**config.mk**
```make
export PLATFORM = ihp-sg13g2
export DESIGN_NAME = aes_dec_ctrl
export DESIGN_NICKNAME = d
export VERILOG_FILES = /design/src/rtl/aes_pkg.sv /design/src/rtl/aes_dec_ctrl.sv
export SDC_FILE = /design/constraint.sdc
export NUM_CORES = 1
export LEC_CHECK = 0
export ABC_AREA = 1
export ABC_CLOCK_PERIOD_IN_PS = 1600
export BUFFER_PORTS_ARGS = -buffer_cell sg13g2_buf_2
export CORE_AREA = 18 18 81 84
export DETAILED_ROUTE_END_ITERATION = 8
export DIE_AREA = 0 0 99 102
export GPL_TIMING_DRIVEN = 0
export PLACE_DENSITY_LB_ADDON = 0.1
export SETUP_SLACK_MARGIN = 0.2
export SYNTH_ARGS = -nofsm -noshare
export SYNTH_HDL_FRONTEND = slang
export SYNTH_SLANG_ARGS = --single-unit
```
**constraint.sdc**
```tcl
create_clock -name clk -period 1.6 [get_ports clk]
set_input_delay 0.32 -clock clk [delete_from_list [all_inputs] [get_ports clk]]
set_output_delay 0.32 -clock clk [all_outputs]
set_load 0.01 [all_outputs]
```
**src/rtl/aes_pkg.sv**
```systemverilog
// aes_pkg: shared AES opcode encoding.
// opcode is a plain 4-bit vector, so codes 8..15 exist and are treated as
// unsupported by the controllers.
package aes_pkg;

    typedef logic [3:0] opcode;

    localparam opcode NOOP            = 4'd0;
    localparam opcode AESENC          = 4'd1;
    localparam opcode AESENCLAST      = 4'd2;
    localparam opcode AESDEC          = 4'd3;
    localparam opcode AESDECLAST      = 4'd4;
    localparam opcode AESIMC          = 4'd5;
    localparam opcode AESKEYGENASSIST = 4'd6;
    localparam opcode AESDECFULL      = 4'd7;

endpackage

```
**src/rtl/aes_dec_ctrl.sv**
```systemverilog
// aes_dec_ctrl: control FSM for the AES decryption datapath and the reverse
// key schedule.
//
// Supported operations:
//   - single inverse rounds: AESDEC, AESDECLAST, AESIMC
//   - a full NR-round decryption: AESDECFULL
//
// Ports:
//   clk, rst        clock, asynchronous active-high reset
//   start_i         request strobe, only sampled in IDLE
//   opcode_i        operation, sampled with start_i
//   load_o          datapath latches input state/key
//   inv_shift_o     InvShiftRows enable
//   inv_sub_o       InvSubBytes enable
//   add_key_o       AddRoundKey enable
//   inv_mix_o       InvMixColumns enable
//   key_sel_o       0 = external round key, 1 = key-generator output
//   key_rev_o       key generator steps one round backward
//   round_o         round index for Rcon lookup
//   busy_o          operation in progress
//   cipher_ready_o  one-cycle result-valid pulse
//   err_o           one-cycle pulse for a rejected opcode
//
// All outputs are decoded from registered state only.
module aes_dec_ctrl #(
    parameter int NR      = 10,
    parameter int ROUND_W = 4
) (
    input  logic               clk,
    input  logic               rst,
    input  logic               start_i,
    input  aes_pkg::opcode     opcode_i,
    output logic               load_o,
    output logic               inv_shift_o,
    output logic               inv_sub_o,
    output logic               add_key_o,
    output logic               inv_mix_o,
    output logic               key_sel_o,
    output logic               key_rev_o,
    output logic [ROUND_W-1:0] round_o,
    output logic               busy_o,
    output logic               cipher_ready_o,
    output logic               err_o
);
    import aes_pkg::*;

    localparam logic [2:0] S_IDLE = 3'd0;
    localparam logic [2:0] S_LOAD = 3'd1;
    localparam logic [2:0] S_INV  = 3'd2;
    localparam logic [2:0] S_LAST = 3'd3;
    localparam logic [2:0] S_IMC  = 3'd4;
    localparam logic [2:0] S_DONE = 3'd5;

    localparam logic [ROUND_W-1:0] NR_R    = ROUND_W'(NR);
    localparam logic [ROUND_W-1:0] NR_M1_R = ROUND_W'(NR - 1);

    logic [2:0]         state_reg, state_next;
    opcode              op_reg, op_next;
    logic [ROUND_W-1:0] cnt_reg, cnt_next;
    logic               err_reg, err_next;
    // Low for the first edge after reset release, so a start strobe that
    // coincides with the release is not accepted.
    logic               arm_reg;

    always_ff @(posedge clk or posedge rst) begin
        if (rst) begin
            state_reg <= S_IDLE;
            op_reg    <= NOOP;
            cnt_reg   <= '0;
            err_reg   <= 1'b0;
            arm_reg   <= 1'b0;
        end else begin
            state_reg <= state_next;
            op_reg    <= op_next;
            cnt_reg   <= cnt_next;
            err_reg   <= err_next;
            arm_reg   <= 1'b1;
        end
    end

    always_comb begin
        state_next = state_reg;
        op_next    = op_reg;
        cnt_next   = cnt_reg;
        err_next   = 1'b0;
        case (state_reg)
            S_IDLE: begin
                if (start_i && arm_reg) begin
                    case (opcode_i)
                        AESDEC, AESDECLAST, AESIMC, AESDECFULL: begin
                            op_next    = opcode_i;
                            state_next = S_LOAD;
                        end
                        NOOP:    ;
                        default: err_next = 1'b1;
                    endcase
                end
            end
            S_LOAD: begin
                case (op_reg)
                    AESDECLAST: state_next = S_LAST;
                    AESIMC:     state_next = S_IMC;
                    AESDECFULL: begin
                        cnt_next   = NR_M1_R;
                        state_next = S_INV;
                    end
                    default:    state_next = S_INV;
                endcase
            end
            S_INV: begin
                if (op_reg == AESDECFULL) begin
                    // Counter saturates at zero rather than wrapping.
                    if (cnt_reg != '0)
                        cnt_next = cnt_reg - 1'b1;
                    if (cnt_reg <= 1)
                        state_next = S_LAST;
                end else begin
                    state_next = S_DONE;
                end
            end
            S_LAST:  state_next = S_DONE;
            S_IMC:   state_next = S_DONE;
            S_DONE:  state_next = S_IDLE;
            default: state_next = S_IDLE;
        endcase
    end

    always_comb begin
        load_o         = 1'b0;
        inv_shift_o    = 1'b0;
        inv_sub_o      = 1'b0;
        add_key_o      = 1'b0;
        inv_mix_o      = 1'b0;
        key_sel_o      = 1'b0;
        key_rev_o      = 1'b0;
        round_o        = '0;
        busy_o         = 1'b0;
        cipher_ready_o = 1'b0;
        err_o          = err_reg;
        case (state_reg)
            S_LOAD: begin
                load_o = 1'b1;
                busy_o = 1'b1;
                if (op_reg == AESDECFULL) begin
                    // Initial AddRoundKey with the last round key.
                    add_key_o = 1'b1;
                    key_sel_o = 1'b1;
                    round_o   = NR_R;
                end
            end
            S_INV: begin
                inv_shift_o = 1'b1;
                inv_sub_o   = 1'b1;
                add_key_o   = 1'b1;
                inv_mix_o   = 1'b1;
                busy_o      = 1'b1;
                if (op_reg == AESDECFULL) begin
                    key_sel_o = 1'b1;
                    key_rev_o = 1'b1;
                    round_o   = cnt_reg;
                end
            end
            S_LAST: begin
                inv_shift_o = 1'b1;
                inv_sub_o   = 1'b1;
                add_key_o   = 1'b1;
                busy_o      = 1'b1;
                if (op_reg == AESDECFULL) begin
                    key_sel_o = 1'b1;
                    key_rev_o = 1'b1;
                end
            end
            S_IMC: begin
                inv_mix_o = 1'b1;
                busy_o    = 1'b1;
            end
            S_DONE: begin
                cipher_ready_o = 1'b1;
                busy_o         = 1'b1;
            end
            default: ;
        endcase
    end

endmodule

```
; Word level (Yosys, flattened, before mapping)
; Cells that the tools add are included.
; W data, S select, Z words.
[totals]
reg_bits = 13
input_bits = 7
output_inout_bits = 14
wordCells = 65
[classes]
n_addsub = 1
magnitude_cmp = 1
eq_ne = 18
mux = 25
reduce_logical = 15
[ops]
columns = operator, count
row1 = $eq A4 B3 Y1 const B, 6
row2 = $mux W4, 5
row3 = $pmux W4 S2, 2
row4 = $mux W3, 4
row5 = $pmux W3 S4, 1
row6 = $mux W1, 11
row7 = $reduce_or A5 Y1, 2
row8 = $ne A2 B2 Y1 const B, 4
row9 = $eq A3 B2 Y1 const B, 2
row10 = $eq A3 B3 Y1 const B, 2
row11 = $pmux W3 S2, 1
row12 = $reduce_and A3 Y1, 2
row13 = $reduce_or A2 Y1, 3
row14 = $eq A4 B2 Y1 const B, 1
row15 = $le A4 B1 Y1 const B, 1
row16 = $logic_not A4 Y1, 1
row17 = $reduce_and A4 Y1, 1
row18 = $reduce_bool A4 Y1, 1
row19 = $reduce_or A4 Y1, 1
row20 = $sub A4 B1 Y4 const B, 1
row21 = $eq A3 B1 Y1 const B, 1
row22 = $logic_not A3 Y1, 1
row23 = $ne A3 B3 Y1 const B, 1
row24 = $reduce_or A3 Y1, 1
row25 = 4 further kinds, 4

; Longest topological paths before layout
; Gate-level depths: netlist of run 1.
[logic_depth]
ltp_word = 5
depth_mapped = 8
ltp_nobuf = 8

; Least setup slack after synthesis of run 1
; Ideal clock, no wire load.
[synth_timing]
path_kind = register to output
from = register state_reg[0]
to = output round_o[1]
arrival_time_ns = 0.715
t_required_ns = 1.280
path_slack_ns = 0.565
stages_incl_launch_ff = 6
path_buffers = 0
path_cell_list = dfrbpq_1 > inv_8 > nand3_1 > nor2_2 > inv_1 > o21ai_1
[synth_between]
elab_chain_cells = 2
elab_cells_between_ends = 3
classes_between = eq/ne: 2 / mux: 1
[synth_rtl]
columns = item, line
row1 = start: declaration, aes_dec_ctrl.sv:57  ; logic [2:0] state_reg, state_next;
row2 = start signal: assignment, aes_dec_ctrl.sv:73  ; state_reg <= state_next;
row3 = $eq A3 B2 Y1 or $eq A3 B1 Y1 (tied branches), aes_dec_ctrl.sv:140  ; case (state_reg)
row4 = $pmux W4 S2 (*), aes_dec_ctrl.sv:140
row5 = end: declaration, aes_dec_ctrl.sv:40  ; output logic [ROUND_W-1:0] round_o,
; Mark *: on every way between the ends. The rest lies on a longest branch, timed or not.

; Worst setup path after layout of run 1
[layout_timing]
from = register op_reg[2]
to = output round_o[3]
[layout_between]
elab_chain_cells = 3
elab_cells_between_ends = 4
classes_between = eq/ne: 1 / mux: 3
[layout_rtl]
columns = item, line
row1 = start: declaration, aes_dec_ctrl.sv:58  ; opcode op_reg, op_next;
row2 = start signal: assignment, aes_dec_ctrl.sv:74  ; op_reg <= op_next;
row3 = $eq A4 B3 Y1 (*), "aes_dec_ctrl.sv:144, aes_dec_ctrl.sv:157"
row4 = $mux W4 (on tied branches), "aes_dec_ctrl.sv:157, aes_dec_ctrl.sv:144"
row5 = $pmux W4 S2 (*), aes_dec_ctrl.sv:140
; Marked as above.

==> results.py, run 1 <==
metrics = {
    "worst_setup_path": {
        "worstSetupEndpointType": "output port",
        "cp.arrival_ps": 960,
        "cpMostUsedCell": "nand2_2",
        "cp-startpoint": "op_reg[2]",
        "startpoint_type": "register",
        "critical_path.top_delay_family": "buffers and inverters",
        "path_max_fanout": 8,
        "critical_path.slowest_cell": "dfrbpq_1",
        "worstSetupPathType": "reg -> out",
        "cp_num_buf_inv": 4,
        "crit_chain": "inv_1 > nor2_2 > nand2_2 > buf_4 > inv_2 > nand2_2 > o21ai_1 > buf_2",
        "crit_required_ps": 1280,
        "critPathMaxStageDelay_ps": 200,
        "r2r_start": "state_reg[2]",
    },
    "timing": {
        "worst_pin_slew_ps": 247.1,
        "slew_headroom_pct": 90.14,
        "period_needed_ps": 1282,
        "finalSetupViolCount": 0,
        "period_share_pct": 80.11,
        "slew_viol_final": 0,
        "timing.fmax_mhz": 780.2,
        "setup_tns_ps": 0,
        "finalHoldViolCount": 0,
        "rsz0062_at_grt": "false",
        "fin_worst_skew_ps": 3.149,
        "drv_fanout": 0,
        "holdWs_ps": 300.7,
    },
    "clocking": {
        "path_clk_slew_ps": 80,
        "numCtsBuffers": 3,
        "clkLatencyLatePin_ps": 170,
        "numClockSinks": 13,
        "holdBufCountCts": 0,
        "root_buffer": "buf_2",
        "ctsLongestPathBuffers": 2,
        "cts_tree": "built",
        "htree_num_levels": 1,
    },
    "drt": {
        "drtAntennaViolNets": 0,
        "via_per_inst": 5.090,
        "drt_first_iter_violations": 52,
        "routed-via-count": 733,
        "wl_per_cell_um": 18.07,
        "dr_wl_metal3_um": 1215,
        "wl_metal4_um": 24,
        "dr.pass1.iters": 4,
        "drc_errors": 0,
        "finalWirelength_um": 2602,
        "drt-metal2-wl_um": 1363,
    },
    "synth": {
        "yosysTopAreaCell": "dfrbpq_1",
        "syn_inst": 111,
        "synth_area_per_cell_um2": 13.06,
        "syn_area_mm2": 0.001450,
        "synth_top_area_share_pct": 43.93,
        "synth_nets": 118,
        "netlist_top_cells_area": "dfrbpq_1 44%, nand2_1 15%, nand3_1 6.3%",
        "ys_types": 22,
        "ys_warn_count": 1,
        "synth-seq-cells": 13,
        "ys_seq_area_share_pct": 43.93,
    },
    "die": {
        "die_w_um": 99,
        "dieArea_mm2": 0.01010,
        "tap_cells": 0,
        "core-area_mm2": 0.004010,
        "fp.dieH_um": 102,
        "core.rowCount": 17,
        "io_pins": 21,
        "start_util_pct": 36.15,
    },
    "placement": {
        "portBuffers": 20,
        "hpwlAfterDp_um": 2069,
        "placed_cell_area_mm2": 0.001646,
        "gp_congestion": 0.4909,
    },
    "power": {
        "power_density_mw_per_mm2": 654.5,
        "power_leakage_nw": 144.3,
        "ir_worst_vdd_mv": 9.259,
        "p_total_mw": 1.145,
    },
    "global_routing": {
        "globalRouteOverflowTotal": 0,
        "antenna_found_initial": 0,
        "grt_pass1_wl_um": 4262,
        "grt_max_degree": 9,
        "grt_pass1_vias": 770,
        "track_usage_pct": 3.859,
    },
    "run_status": {
        "status": "finished, final reports clean",
    },
    "cells_and_area": {
        "drive_gt1_share_pct": 30.56,
        "final_nets": 152,
        "fin_util_pct": 43.62,
        "design_area_mm2": 0.001749,
        "n_antenna_cell": 0,
        "syn2layout_area_growth_pct": 20.65,
    },
    "min_path": {
        "hp-class": "reg -> reg",
        "hold_start": "op_reg[3]",
    },
    "flow_run": {
        "cap_violations": 0,
    },
}
cells in the final DEF, fill, tap and decap left out, drive strengths merged:
cell type	netlist	routed
nand3	10	10
buf	1	33
tiehi	1	1
or2	1	1
inv	18	19
dfrbpq	13	13
nor2	11	11
o21ai	5	5
nor3	3	3
nor2b	3	3
nand2b	2	2
nand2	34	34
nand4	1	1
and2	2	2
a21oi	5	5
nand3b	1	1
worst paths after layout:
| kind | slack (ps) | cells after the start | end |
|---|---|---|---|
| worst max register to register | 660 | 6 | op_reg[0] |
| worst max-delay path | 320 | 8 | round_o[3] |
| worst min-delay path | 300 | 1 | op_reg[3] |
| worst min register to register | 300 | 1 | op_reg[3] |
| min in group asynchronous | 520 | 3 | op_reg[3] |
| max in group asynchronous | 950 | 3 | cnt_reg[1] |
area by class of cell:
type                       count  area (um^2)
sequential                    13        644.1
multi-input combinational     78        675.0
clock buffer                   3        27.22
fill                         277         2261
buffer                         1        7.258
timing repair buffer          29        254.0
inverter                      18        128.8
clock inverter                 1        5.443
tie                            1        7.258
Yosys cell counts:
master / n
nand2_1: 29
inv_1: 14
dfrbpq_1: 13
nand3_1: 10
nor2_1: 8
a21oi_1: 5
nand2_2: 5
o21ai_1: 5
nor2_2: 3
and2_1: 2
inv_2: 2
inv_8: 2
nand2b_1: 2
nor2b_1: 2
nor3_1: 2
buf_1: 1
nand3b_1: 1
nand4_1: 1
nor2b_2: 1
nor3_2: 1
or2_1: 1
tiehi: 1
cell families (layout without fill, tap and decap cells):
kind of cell           count (synthesis)  after routing  synth area share, %
AOI/OAI and AO/OA                     10             10                6.258
buffers and inverters                 19             52                9.262
DFF                                   13             13                43.93
other                                  1              1               0.5006
and+or+nand+nor                       68             68                40.05
power by group:
| part | internal, mW | switching, mW | total (mW) |
|---|---|---|---|
| Clock | 0.0396 | 0.0658 | 0.106 |
| Sequential | 0.575 | 0.0621 | 0.637 |
| Combinational | 0.179 | 0.224 | 0.403 |
| Total | 0.793 | 0.352 | 1.14 |
per-layer routing:
metal / track usage [%] / vias to the layer above / share of wire (%)
Metal3: 6.317 / 7 / 47
Metal5: 0 / - / 0
Metal2: 9.403 / 307 / 52
Metal1: - / 419 / -
Metal4: 0 / 0 / 0.92
per-stage QoR:
stage	std cells	setup WS [ps]
floorplan	111	564.8
global placement	131	371.4
global route	144	200.9
CTS	138	231.0
detailed placement	133	362.8
finish	144	318.3
timing repair:
item,4_1_cts,5_1_grt
gates resized for setup,0,6
setup buffers,1,6
pin swaps,0,2
setup endpoints to repair,3,5
Note: power is estimated with default switching activity, not from simulation.
==> inputs of run 2 (changes only) <==
--- a/config.mk
+++ b/config.mk
@@ -5,8 +5,8 @@
 export SDC_FILE = /design/constraint.sdc
 export NUM_CORES = 1
 export LEC_CHECK = 0
-export ABC_AREA = 1
-export ABC_CLOCK_PERIOD_IN_PS = 1600
+export ABC_AREA = 0
+export ABC_CLOCK_PERIOD_IN_PS = 1300
 export BUFFER_PORTS_ARGS = -buffer_cell sg13g2_buf_2
 export CORE_AREA = 18 18 81 84
 export DETAILED_ROUTE_END_ITERATION = 8
==> constraint.sdc (replaced) <==
create_clock -name clk -period 1.3 [get_ports clk]
set_input_delay 0.26 -clock clk [delete_from_list [all_inputs] [get_ports clk]]
set_output_delay 0.26 -clock clk [all_outputs]
set_load 0.01 [all_outputs]
==> run 2 against run 1 <==
Combinational power grew 120%. Setup slack lost 280 ps. Clock power grew 32%. Routed wire length grew 28%. Clock-buffer cell count is the same.
==> results.py, run 2 <==
metrics = {
    "run_status": {
        "status": "finished, final reports clean",
    },
    "power": {
        "ir_worst_vdd_mv": 4.084,
        "power_density_mw_per_mm2": 862.4,
        "power_leakage_nw": 135.9,
        "p_total_mw": 1.781,
    },
    "global_routing": {
        "grt_pass1_wl_um": 4816,
        "grt_max_degree": 9,
        "antenna_found_initial": 0,
        "track_usage_pct": 4.412,
        "grt_pass1_vias": 816,
        "globalRouteOverflowTotal": 0,
    },
    "cells_and_area": {
        "n_fill_cell": 231,
        "multi_input_area_um2": 758.4,
        "fin_util_pct": 51.49,
        "design_area_mm2": 0.002065,
        "area.sequential_um2": 647.7,
        "n_antenna_cell": 0,
        "syn2layout_area_growth_pct": 43.14,
        "final_cell_mix": "26 x buf_2, 26 x buf_1, 10 x o21ai_1, 8 x inv_1, 8 x a21oi_1",
        "final_nets": 161,
        "drive_gt1_share_pct": 36.60,
        "layoutNonFillerInstCount": 153,
    },
    "placement": {
        "gp_congestion": 0.4832,
        "portBuffers": 20,
        "hpwlAfterDp_um": 2214,
        "placed_cell_area_mm2": 0.001667,
        "dp_slack_ps": 103.4,
        "place_inst": 124,
    },
    "synth": {
        "ys_types": 22,
        "synth_area_per_cell_um2": 14.72,
        "synth-main-ff-cell": "dfrbpq_1",
        "synth_common_cells": "13 x dfrbpq_1, 12 x a21oi_1, 12 x nor2_1",
        "synth_nets": 105,
        "syn_inst": 98,
        "ys_warn_count": 1,
        "yosysTopAreaCell": "dfrbpq_1",
        "ys_seq_area_share_pct": 44.15,
        "synth_top_area_share_pct": 44.15,
        "syn_area_mm2": 0.001442,
        "yosysMostFrequentCell": "dfrbpq_1",
        "netlist_top_cells_area": "dfrbpq_1 44%, a21oi_1 7.5%, o21ai_1 6.3%",
        "synth-seq-cells": 13,
    },
    "drt": {
        "routed-via-count": 844,
        "drc_errors": 0,
        "drt_first_iter_violations": 64,
        "via_per_inst": 5.516,
        "wl_metal4_um": 84,
        "drt-metal2-wl_um": 1803,
        "wl_per_cell_um": 21.73,
        "dr.pass1.iters": 4,
        "drtAntennaViolNets": 0,
        "finalWirelength_um": 3325,
        "dr_wl_metal3_um": 1437,
    },
    "clocking": {
        "numClockSinks": 13,
        "path_clk_slew_ps": 90,
        "htree_num_levels": 1,
        "holdBufCountCts": 0,
        "ctsLongestPathBuffers": 2,
        "clkLatencyLatePin_ps": 180,
        "cts_tree": "built",
        "numCtsBuffers": 3,
        "root_buffer": "buf_2",
    },
    "timing": {
        "slew_viol_final": 0,
        "setup_tns_ps": 0,
        "finalSetupViolCount": 0,
        "finalHoldViolCount": 0,
        "timing.fmax_mhz": 791.1,
        "period_needed_ps": 1264,
        "rsz0062_at_grt": "true",
        "fin_ws_ps": 36.00,
        "fin_worst_skew_ps": 10.79,
        "worst_pin_slew_ps": 250.0,
        "drv_fanout": 0,
        "slew_headroom_pct": 90.03,
        "holdWs_ps": 238.9,
        "period_share_pct": 97.23,
    },
    "worst_setup_path": {
        "critical_path.top_delay_family": "simple AND/OR/NAND/NOR gates",
        "worstSetupPathType": "reg -> out",
        "cp_num_buf_inv": 3,
        "critPathMaxStageDelay_ps": 210,
        "worst-path-stages": 5,
        "startpoint_type": "register",
        "cp-startpoint": "state_reg[0]",
        "r2r_cells": 6,
        "r2r_start": "state_reg[1]",
        "path_max_fanout": 8,
        "crit_chain": "buf_4 > buf_4 > nor4_2 > and2_1 > buf_2",
        "worstSetupEndpointType": "output port",
        "critical_path.slowest_cell": "dfrbpq_2",
        "cpMostUsedCell": "buf_4",
        "crit_required_ps": 1040,
        "cp.arrival_ps": 1000,
    },
    "die": {
        "tap_cells": 0,
        "fp.dieH_um": 102,
        "core.rowCount": 17,
        "start_util_pct": 35.97,
        "core-area_mm2": 0.004010,
        "io_pins": 21,
        "dieArea_mm2": 0.01010,
        "die_w_um": 99,
    },
    "min_path": {
        "hp-class": "in -> reg",
        "hold_start": "start_i",
        "min_path_cells": 3,
    },
    "flow_run": {
        "cap_violations": 0,
    },
}
==> run 2: cell types whose count changed in the layout (fill, tap and decap cells not counted), moves of 3 or more <==
cell | previous run | this run
inv_2 | 3 | 0
o21ai_1 | 5 | 10
a21oi_2 | 0 | 4
nand2_1 | 29 | 2
buf_2 | 23 | 26
buf_1 | 9 | 26
a21oi_1 | 5 | 8
inv_1 | 14 | 8
nor2b_2 | 1 | 4
buf_8 | 0 | 4
mux2_1 | 0 | 4
nand2_2 | 5 | 0
nand3_1 | 10 | 4
==> run 2: cell type report <==
type	count	area share (%)
Buffer	6	4.482
Clock buffer	3	1.318
Clock inverter	1	0.2636
Inverter	7	1.845
Multi-Input combinational cell	71	36.73
Sequential cell	13	31.37
Tie cell	1	0.3515
Timing Repair Buffer	51	23.64
==> run 2: power by group <==
group	total, mW	internal (mW)	switching, mW
sequential	0.758	0.699	0.0590
clock	0.140	0.0491	0.0906
combinational	0.883	0.465	0.418
total	1.78	1.21	0.567
==> run 2: path summary, 6_finish.rpt <==
kind,to,slack [ps]
max,round_o[2],40
min,err_o,240
max reg2reg,op_reg[2],230
min reg2reg,err_o,300
max in group asynchronous,arm_reg,710
min in group asynchronous,err_o,460
==> run 2: tightest hold or removal path, stage by stage <==
cell and delay (ps):
buf_2 60, nand3_1 40, a21oi_1 30
==> run 2: kinds of logic (layout without fill, tap and decap cells) <==
family	after synthesis	after routing	share of synthesized area, %
buffers and inverters	13	68	7.673
AO/OA/AOI/OAI	25	25	16.35
flip-flops	13	13	44.15
AND/OR/NAND/NOR	42	42	26.29
other	1	1	0.5032
multiplexers	4	4	5.032
==> run 2: repair_timing <==
item,4_1_cts,5_1_grt
pin swaps,5,6
setup buffers,14,11
setup endpoints to repair,11,15
gates resized for setup,23,13
==> run 2: routing by layer <==
metal	share of wire (%)	GRT usage [%]	vias to the layer above
Metal1	-	-	452
Metal2	54	10.81	377
Metal3	43	7.172	15
Metal4	2.5	0	0
Metal5	0	0	-
